### src/rtl/div_seq_n.sv
// Sequential restoring divider, one quotient bit per clock, unsigned or signed.
// Go/done handshake with divide-by-zero and signed-overflow detection.
module div_seq_n #(
  parameter int unsigned WIDTH = 8
) (
  input  logic             clk,
  input  logic             rst,
  input  logic             go,
  input  logic             signed_mode,
  input  logic [WIDTH-1:0] x,
  input  logic [WIDTH-1:0] y,
  output logic [WIDTH-1:0] q,
  output logic [WIDTH-1:0] r,
  output logic             busy,
  output logic             done,
  output logic             error,
  output logic [2:0]       CS
);

  localparam int unsigned CNTW = $clog2(WIDTH + 1);
  localparam logic [WIDTH-1:0] MinVal = {1'b1, {(WIDTH-1){1'b0}}};

  typedef enum logic [2:0] {
    StIdle = 3'd0,
    StLoad = 3'd1,
    StCalc = 3'd2,
    StFix  = 3'd3,
    StDone = 3'd4,
    StErr  = 3'd5
  } state_e;

  state_e           state_q;
  logic [WIDTH-1:0] xa_q, ya_q;
  logic             smode_q;
  logic [WIDTH-1:0] rem_q, quo_q, dvs_q;
  logic [CNTW-1:0]  cnt_q;
  logic             sign_q_q, sign_r_q;

  logic             sx, sy;
  logic [WIDTH-1:0] xa_mag, ya_mag;
  logic [WIDTH:0]   shifted;
  logic             ge;
  logic [WIDTH-1:0] rem_next;

  always_comb begin
    sx      = smode_q & xa_q[WIDTH-1];
    sy      = smode_q & ya_q[WIDTH-1];
    xa_mag  = sx ? -xa_q : xa_q;
    ya_mag  = sy ? -ya_q : ya_q;
    shifted = {rem_q, quo_q[WIDTH-1]};
    ge      = shifted >= {1'b0, dvs_q};
    // The restored remainder is always below |y|, so it fits back into WIDTH bits.
    rem_next = ge ? WIDTH'(shifted - {1'b0, dvs_q}) : shifted[WIDTH-1:0];
  end

  always_ff @(posedge clk or negedge rst) begin
    if (!rst) begin
      state_q  <= StIdle;
      xa_q     <= '0;
      ya_q     <= '0;
      smode_q  <= 1'b0;
      rem_q    <= '0;
      quo_q    <= '0;
      dvs_q    <= '0;
      cnt_q    <= '0;
      sign_q_q <= 1'b0;
      sign_r_q <= 1'b0;
      q        <= '0;
      r        <= '0;
    end else begin
      unique case (state_q)
        StIdle: begin
          if (go) begin
            xa_q    <= x;
            ya_q    <= y;
            smode_q <= signed_mode;
            state_q <= StLoad;
          end
        end
        StLoad: begin
          if (ya_q == '0) begin
            q       <= '1;
            r       <= xa_q;
            state_q <= StErr;
          end else if (smode_q && xa_q == MinVal && ya_q == '1) begin
            q       <= MinVal;
            r       <= '0;
            state_q <= StErr;
          end else begin
            quo_q    <= xa_mag;
            dvs_q    <= ya_mag;
            rem_q    <= '0;
            cnt_q    <= CNTW'(WIDTH);
            sign_q_q <= sx ^ sy;
            sign_r_q <= sx;
            state_q  <= StCalc;
          end
        end
        StCalc: begin
          rem_q <= rem_next;
          quo_q <= {quo_q[WIDTH-2:0], ge};
          cnt_q <= cnt_q - 1'b1;
          if (cnt_q == CNTW'(1)) state_q <= StFix;
        end
        StFix: begin
          q       <= sign_q_q ? -quo_q : quo_q;
          r       <= sign_r_q ? -rem_q : rem_q;
          state_q <= StDone;
        end
        StDone:  state_q <= StIdle;
        StErr:   state_q <= StIdle;
        default: state_q <= StIdle;
      endcase
    end
  end

  always_comb begin
    busy  = state_q != StIdle;
    done  = (state_q == StDone) || (state_q == StErr);
    error = state_q == StErr;
    CS    = state_q;
  end

endmodule

### config.mk
export PLATFORM = ihp-sg13g2
export DESIGN_NAME = div_seq_n
export DESIGN_NICKNAME = d
export VERILOG_FILES = /design/src/rtl/div_seq_n.sv
export SDC_FILE = /design/constraint.sdc
export NUM_CORES = 1
export LEC_CHECK = 0
export BUFFER_PORTS_ARGS = -buffer_cell sg13g2_buf_2
export CAP_MARGIN = 30
export CORE_MARGIN = 24
export CORE_UTILIZATION = 45
export CTS_BUF_LIST = sg13g2_buf_2
export CTS_CLUSTER_DIAMETER = 150
export DETAILED_ROUTE_END_ITERATION = 8
export SLEW_MARGIN = 20
export SYNTH_ARGS = -nofsm -noshare
export SYNTH_HDL_FRONTEND = slang
export SYNTH_SLANG_ARGS = --single-unit
### constraint.sdc
create_clock -name clk -period 1.9 [get_ports clk]
set_input_delay 0.19 -clock clk [delete_from_list [all_inputs] [get_ports clk]]
set_output_delay 0.19 -clock clk [all_outputs]
set_load 0.1 [all_outputs]
# After elaboration in Yosys (flattened, before gate mapping)
# Cells that the tools add are included.
dict set report classes {
  order_cmp 1
  n_eq_ne 13
  reduce_logical 13
  n_bitwise 5
  add_sub_neg 6
  mux 25
}
# op count
set ops {}
lappend ops {{$mux 8} 13}
lappend ops {{$pmux 8 s2} 4}
lappend ops {{$neg 8->8} 4}
lappend ops {{$eq 8x8->1 const B} 2}
lappend ops {{$mux 3} 4}
lappend ops {{$pmux 3 s4} 1}
lappend ops {{$ge 9x8->1} 1}
lappend ops {{$logic_not 8->1} 1}
lappend ops {{$mux 4} 2}
lappend ops {{$ne 2x2->1 const B} 4}
lappend ops {{$pmux 4 s2} 1}
lappend ops {{$sub 8x8->8} 1}
lappend ops {{$eq 3x2->1 const B} 2}
lappend ops {{$eq 3x3->1 const B} 2}
lappend ops {{$reduce_and 2->1} 3}
lappend ops {{$reduce_and 3->1} 2}
lappend ops {{$eq 4x1->1 const B} 1}
lappend ops {{$reduce_bool 2->1} 2}
lappend ops {{$sub 4x1->4 const B} 1}
lappend ops {{$eq 3x1->1 const B} 1}
lappend ops {{$logic_not 3->1} 1}
lappend ops {{$ne 3x3->1 const B} 1}
lappend ops {{$reduce_bool 3->1} 1}
lappend ops {{$and 1x1->1} 2}
lappend ops {{4 further kinds} 6}
dict set report totals {
  out_inout_bits 22
  regBits 66
  input_bits 20
}

# Depth between registers and ports, before layout
# Gate-level depths: netlist (run 1).
dict set report logic_depth {
  ltp_word 6
  mapped_depth 10
  mapped_depth_nobuf 7
}

# Least setup slack after synthesis (run 1)
# Ideal clock, no wire load.
dict set report synth_path {
  path_type {register -> output}
  startpoint {register state_q[1], in the netlist CS[1]}
  endpoint {output error}
  required_time_ps 1710
  slack_ps -41
  t_arrival_ps 1751
  n_path_buf 1
  path_stages_with_launch 4
  path_cell_list {dfrbpq_1 buf_1 nor2b_1 and2_1}
}
dict set report synth_via {
  elab_chain_len 1
}
# element line_no
set synth_rtl {}
lappend synth_rtl {{start: declaration} 32} ;# state_e state_q;
lappend synth_rtl {{start signal: assignment} 58} ;# state_q <= StIdle;
lappend synth_rtl {{start signal: assignment} 77} ;# state_q <= StLoad;
lappend synth_rtl {{start signal: assignment} 84} ;# state_q <= StErr;
lappend synth_rtl {{$eq 3x3->1} 120} ;# error = state_q == StErr;
lappend synth_rtl {{end: declaration} 16} ;# output logic error,
# Every way passes these cells.

# Worst setup path in the final report (run 1)
dict set report layout_path {
  startpoint {register quo_q[7]}
  endpoint {register rem_q[5]}
}
dict set report layout_via {
  elab_chain_len 3
}
# element line_no
set layout_rtl {}
lappend layout_rtl {{start: declaration} 35} ;# logic [WIDTH-1:0] rem_q, quo_q, dvs_q;
lappend layout_rtl {{start signal: assignment} 90} ;# quo_q <= xa_mag;
lappend layout_rtl {{start signal: assignment} 101} ;# quo_q <= {quo_q[WIDTH-2:0], ge};
lappend layout_rtl {{$sub 8x8->8 / $ge 9x8->1 (equally long branches)} {53, 51}}
lappend layout_rtl {{$mux 8 *} 53} ;# rem_next = ge ? WIDTH'(shifted - {1'b0, dvs_q}) : shifted[WIDTH-1:0];
lappend layout_rtl {{$pmux 8 s2 *} 71} ;# unique case (state_q)
lappend layout_rtl {{end signal: assignment} 100} ;# rem_q <= rem_next;
lappend layout_rtl {{end: declaration} 35}
# Mark *: on every way between the ends. The rest lies on a longest branch, timed or not.
# A chain may end at the register's enable or synchronous reset.

==> results of run 1 <==
## what timing repair did
item | CTS | global route
setup buffers | 0 | 0
resized for setup | 0 | 0
endpoints found under the hold margin | 0 | 9
hold buffers | 0 | 9
## cell families (layout without fill, tap and decap cells)
logic type,after synthesis,count (layout),synth area share (%)
buf+inv,76,152,8.96
simple gates,143,143,18.4
flops,66,66,45.3
compound gates,99,99,14.6
xor+xnor,36,36,7.33
mux,21,21,5.34
## worst max path at each step
stage | to | start | cells after the start
final | rem_q[5] | quo_q[7] | 7
after global routing | rem_q[5] | quo_q[7] | 7
after CTS | rem_q[5] | quo_q[7] | 7
after detailed placement | rem_q[5] | quo_q[7] | 7
after global placement | dvs_q[0] | ya_q[0] | 7
after floorplan | error | CS[2] | 2
## per-layer routing
layer   track usage, %  routed length [um]  share of wire [%]  vias up
Metal4          0.0872                 205                1.5        2
Metal1               -                   -                  -     1691
Metal2            14.8                7190                 54     1440
Metal3            9.57                5870                 44       43
Metal5               0                   3              0.023        -
## state kept, by name, indices dropped and copies added (netlist names)
register	flops
sign_q_q	1
rem_q	8
r	8
ya_q	8
cnt_q	4
smode_q	1
CS	3
sign_r_q	1
dvs_q	8
q	8
quo_q	8
xa_q	8
## final cells by class
type | instances | area (um^2)
Sequential cell | 66 | 3230
Inverter | 37 | 207
Multi-Input combinational cell | 299 | 3260
Fill cell | 895 | 7510
Clock inverter | 14 | 76.2
Timing Repair Buffer | 84 | 767
Clock buffer | 17 | 154
## through the flow
stage | instances | area (um^2)
global placement | 477 | 7320
CTS | 508 | 7550
global route | 517 | 7700
finish | 517 | 7700
detailed placement | 477 | 7320
floorplan | 441 | 7130
## power by group
group | internal, W | total, W | switching (W)
registers | 0.00269 | 0.00312 | 0.000429
logic | 0.000980 | 0.00265 | 0.00167
clock network | 0.000196 | 0.000527 | 0.000331
total | 0.00387 | 0.00630 | 0.00243
## layout by cell type (no fill, tap or decap), drive strengths merged, types with 17 or more instances in the layout
cell type,instances
dfrbpq,66
inv,51
o21ai,40
nor2,27
nand2,29
xnor2,26
mux2,21
a221oi,17
buf,92
a21oi,22
## critical path, delay by kind of cell, from the launching register on
family | cells | cell delay (ns)
AOI/OAI and AO/OA | 3 | 0.72
DFF | 1 | 0.26
and+or+nand+nor | 4 | 0.60
==> impl_results.md, run 1 <==
- Outcome: finished with violations
- Failing checks: max-fanout violations
- Synth top area share: a little under half
- Initial antenna violation count: 0
- Drt wl/cell: roughly 26 um
- Max cap viols: 0
- Core area: 0.0152 mm^2
- CTS sink count: 66
- Die Footprint: slightly above 0.03 mm^2
- Starting Density: between 40% and 50%
- DRC: 0
- Max-slew headroom: just over 80%
- RSZ-0062 raised after global routing: no
- Hold WS: roughly 0.057 ns
- Total chip power: about 0.0063 W
- Worst r2r path cells: 7
- Slew @ Worst Pin: around 0.45 ns
- # setup viols final: 0
- Worst-Skew Late Latency: 0.33 ns
- Syn nets: between 400 and 500
- N_diodes: 0
- Ys flop type: dfrbpq_1
- DR vias: ~3200
- Slew Viols, Final: 0
- Routability cong.: slightly below 0.5
- Final HPWL DP: between 10 and 15 mm
- Max-fanout violation count: 1
- GRT overflow: 0
- Die height: around 170 um
- Post-detailed-route count of antenna-violating nets: 0
- Pin count of the biggest net entering global routing: 17
- Setup TNS: 0 ns
- Inserted Clock Buffers: 17
- Dpl ws: around 0.26 ns
- CTS tree: done
- Max Clk Rate: between 0.5 and 0.6 GHz
- Area Growth Syn to Fin: 7.99%
- Layout Utilization: around half
- CTS clk-pin slew, worst paths: about 0.07 ns
- Reg2reg setup slack: about 0.20 ns
- Synthesized area: about 0.007 mm^2
- Period utilisation layout: about nine tenths
- Yosys cell types: 34
- Final min period: about 1.7 ns
- Fin Clk Skew: between 0.01 and 0.015 ns
- Power Density: approximately 800 mW/mm^2
- First-pass GRT wire length: between 20 and 25 mm
- Fraction of the yosys area taken by sequential cells: a little under half
- Hold Violations, Final: 0
- Crit-path max FO: 8
- CP Launch Type: register
- CP required: 2.10 ns
- Lkg Pwr: roughly 500 nW
- Worst reg2reg path startpoint: quo_q[7]
- Worst vdd ir: roughly 13 mV
- Syn avg cell area: approximately 16 um^2
- Ports: 42
- CP Cell Sequence: nand2b_2 > a21o_1 > a221oi_1 > a221oi_1 > nor2_2 > or4_1 > nand3_1
- CP max stage cell: a221oi_1
- Min-delay src: x[0]
- DRT iter0 DRCs: 179
- Share of layout cells above drive strength 1: between 10% and 20%
- Yosys warnings: 1
- Worst setup EP type: register
- # rows: 32
- Final #Nets: approximately 530
- Post-synth top area cell: dfrbpq_1
- Post-Syn Instances: around 440
- Slowest stage delay, CP: 0.37 ns
- Tap cells: 0
- CTS H-Tree Depth: 4
- Hold Path Class: input port to register
- WS Path Type: register to register
- CP dominant cell by count: a221oi_1
- Max clock buf depth: 2
- Total track usage: under 10%
- Synth area leaders: dfrbpq_1 (45%), mux2_1 (5.3%), xnor2_1 (5.3%)
- Most frequent cells after synthesis: dfrbpq_1 (66), o21ai_1 (40), inv_1 (36)
- Reg2reg end: rem_q[5]
- Die width: between 150 and 200 um
- Hold endpoint: xa_q[0]
- 1st-pass router iterations: 4
- Count leader, synth: dfrbpq_1
- Port Buffer Count: 41
- Register bit total from synthesis: 66
- Clock root buffer master: buf_2
- Via count of the first global-routing pass: 3270
- DRT Wirelength: between 10 and 15 mm
- Worst Hold Depth: 2
- Mean number of vias per cell: roughly 6
- Final worst slack: ~0.20 ns
- Worst EP arrival: between 1.5 and 2 ns
(Power assumes the default switching activity.)
==> run 2, diff against run 1 <==
Settings changed: ABC_AREA set to 1, PLACE_DENSITY set to 0.65.
==> run 2 against run 1 <==
  * The flow still finishes with violations (max-fanout violations)
  * Critical path depth is 5 higher
  * First-iteration DRC count is 3.4% higher
  * Non-clock buffer count is 2 lower
  * Worst setup slack better by 0.042 ns
  * Sequential share of layout area is 1.8 points higher
  * Core utilization is 1.9 points higher
  * Synthesized cell count is 2.3% lower
  * Area after synthesis is 8.5% lower
  * Largest cell class is now flip-flops and latches
  * Largest power group unchanged
==> impl_results.md, run 2 <==
- Port Buffer Count: 41 (unchanged)
- Lkg Pwr: 452 nW (-10%)
- Post-detailed-route count of antenna-violating nets: 0 (unchanged)
- Count leader, synth: nand2_1
- DRC: 0 (unchanged)
- CP Cell Sequence: inv_4 > nand3_1 > nand2b_2 > nor3_2 > nand3_1 > nand2_2 > nand2_2 > nand2_2 > inv_4 > buf_1 > a21oi_1 > o21ai_1
- Ports: 42 (unchanged)
- Hold-fix buffers, CTS: 0 (unchanged)
- Worst vdd ir: 11.5 mV (-9.0%)
- Final min period: 1.66 ns (-0.0424 ns)
- Post-synth top area cell: dfrbpq_1
- Die height: 168 um (-3.1%)
- Fin Clk Skew: 0.0107 ns (-0.000270 ns)
- Slowest stage delay, CP: 0.22 ns (-0.15 ns)
- CP dominant cell by count: nand2_2
- DRT Wirelength: 12.2 mm (-8.0%)
- Final #Nets: 540 (+2.9%)
- Mean number of vias per cell: 5.72 (-6.9%)
- Failing checks: max-fanout violations
- Hold Violations, Final: 0 (unchanged)
- # setup viols final: 0 (unchanged)
- Die Footprint: 0.0284 mm^2 (-6.2%)
- Worst EP arrival: 1.85 ns (-0.06 ns)
- Power Density: 828 mW/mm^2 (+1.3%)
- Most common cell after layout, fill and taps aside: nand2_1
- Area Growth Syn to Fin: 13.3%
- # rows: 31 (-3.1%)
- N_diodes: 0 (unchanged)
- CTS sink count: 66 (unchanged)
- Post-Syn Instances: 431 (-2.3%)
- Synth area leaders: dfrbpq_1 (50%), nand2_1 (8.1%), a21oi_1 (5.8%)
- CTS tree: done
- Clock root buffer master: buf_2
- CP max stage cell: dfrbpq_1
- Via count of the first global-routing pass: 3148 (-3.7%)
- Commonest non-fill, non-tap cells in the layout: nand2_1 (73), dfrbpq_1 (66), inv_1 (58), buf_2 (58), a21oi_1 (42)
- Inserted Clock Buffers: 17 (unchanged)
- Pin count of the biggest net entering global routing: 17 (unchanged)
- Register bit total from synthesis: 66 (unchanged)
- Tap cells: 0 (unchanged)
- Worst setup EP type: register
- Starting Density: 46.4% (-0.46 points)
- Core area: 0.0141 mm^2 (-7.6%)
- DRT iter0 DRCs: 185 (+3.4%)
- Share of layout cells above drive strength 1: 16.5% (+3.8 points)
- CP required: 2.09 ns (about the same)
- Period utilisation layout: 87.4% (-2.2 points)
- First-pass GRT wire length: 19.4 mm (-7.9%)
- Buf+Inv Stages, Crit Path: 3 (+3)
- Ys flop type: dfrbpq_1
- Final worst slack: 0.239 ns (+0.0424 ns)
- Max-slew headroom: 89.2% (+7.0 points)
- Reg2reg setup slack: 0.24 ns (+0.04 ns)
- Dpl ws: 0.253 ns (-0.00296 ns)
- Synth top area share: 49.5% (+4.2 points)
- Max Clk Rate: 0.602 GHz (+2.6%)
- Post-CTS Setup Inserts: 0 (unchanged)
- Final HPWL DP: 9.64 mm (-7.1%)
- CP delay by family, top: simple AND/OR/NAND/NOR gates
- Slew @ Worst Pin: 0.270 ns (-0.176 ns)
- GRT overflow: 0 (unchanged)
- WS Path Type: register to register
- Total track usage: 5.98% (about the same)
- Max clock buf depth: 2 (unchanged)
- Yosys warnings: 1 (unchanged)
- Routability cong.: 0.494 (+2.3%)
- Outcome: finished with violations
- Crit-path max FO: 8 (unchanged)
- Hold Path Class: input port to register
- Synthesized area: 0.00653 mm^2 (-8.5%)
- Slew Viols, Final: 0 (unchanged)
- Yosys cell types: 28 (-18%)
- Worst-Skew Late Latency: 0.32 ns (about the same)
- CTS H-Tree Depth: 4 (unchanged)
- RSZ-0062 raised after global routing: no
- CTS clk-pin slew, worst paths: 0.06 ns (about the same)
- Max cap viols: 0 (unchanged)
- DR vias: 3043 (-4.2%)
- Drt wl/cell: 22.9 um (-11%)
- Most frequent cells after synthesis: nand2_1 (73), dfrbpq_1 (66), inv_1 (44)
- Syn nets: 451 (-2.2%)
- Initial antenna violation count: 0 (unchanged)
- Setup TNS: 0 ns (unchanged)
- Syn avg cell area: 15.1 um^2 (-6.3%)
- Max-fanout violation count: 1 (unchanged)
- Die width: 168 um (-3.1%)
- 1st-pass router iterations: 4 (unchanged)
- CP Launch Type: register
- Fraction of the yosys area taken by sequential cells: 49.5% (+4.2 points)
- CTS resizes: 0 (unchanged)
## run 2: layer usage
layer,wire (um),vias to the layer above,track usage [%]
Metal1,-,1657,-
Metal2,6230,1349,14.1
Metal3,5730,37,10.1
Metal4,247,0,0.111
Metal5,0,-,0
## run 2: path summary, 6_finish.rpt
check,from,to,cells past startpoint
setup / recovery,ya_q[1],r[2],12
hold / removal,y[0],ya_q[0],3
setup reg to reg,ya_q[1],r[2],12
hold reg to reg,r[5],r[5],2
max in group asynchronous,rst,dvs_q[3],3
min in group asynchronous,rst,CS[1],1
## run 2: per-stage QoR
| stage | instance area (um^2) | power (W) | hold WS [ns] | util (%) | instances |
|---|---|---|---|---|---|
| 6_report | 7390 | 0.00612 | 0.0576 | 52.6 | 532 |
| 3_3_place_gp | 6950 | 0.00556 | 0.290 | 49.4 | 488 |
| 3_5_place_dp | 6950 | 0.00561 | 0.292 | 49.4 | 488 |
| 2_1_floorplan | 6530 | 0.00506 | 0.270 | - | 431 |
| 5_1_grt | 7390 | 0.00653 | 0.00117 | 52.6 | 532 |
| 4_1_cts | 7180 | 0.00614 | 0.0129 | 51.1 | 519 |
## run 2: kinds of logic after synthesis
logic type,synth area share [%]
simple gates,23.1
compound gates,13.4
flops,49.5
buf+inv,7.34
xor+xnor,4.67
mux,1.95
## run 2: final cells by class
cell class                 instances  area (um^2)
fill                             815         6670
timing repair buffer              82          787
clock inverter                    14         76.2
sequential                        66         3230
inverter                          53          327
multi-input combinational        300         2810
clock buffer                      17          154
## run 2: power breakdown
group | switching [W] | total, W | internal (W)
sequential | 0.000331 | 0.00303 | 0.00270
clock | 0.000340 | 0.000537 | 0.000196
combinational | 0.00174 | 0.00255 | 0.000814
## run 2: worst reg2reg max path, stage delays in order (launching register included)
cell and delay (ns):
dfrbpq_1 0.22, inv_4 0.04, nand3_1 0.09, nand2b_2 0.14, nor3_2 0.13, nand3_1 0.17
nand2_2 0.09, nand2_2 0.07, nand2_2 0.14, inv_4 0.06, buf_1 0.15, a21oi_1 0.13
o21ai_1 0.10
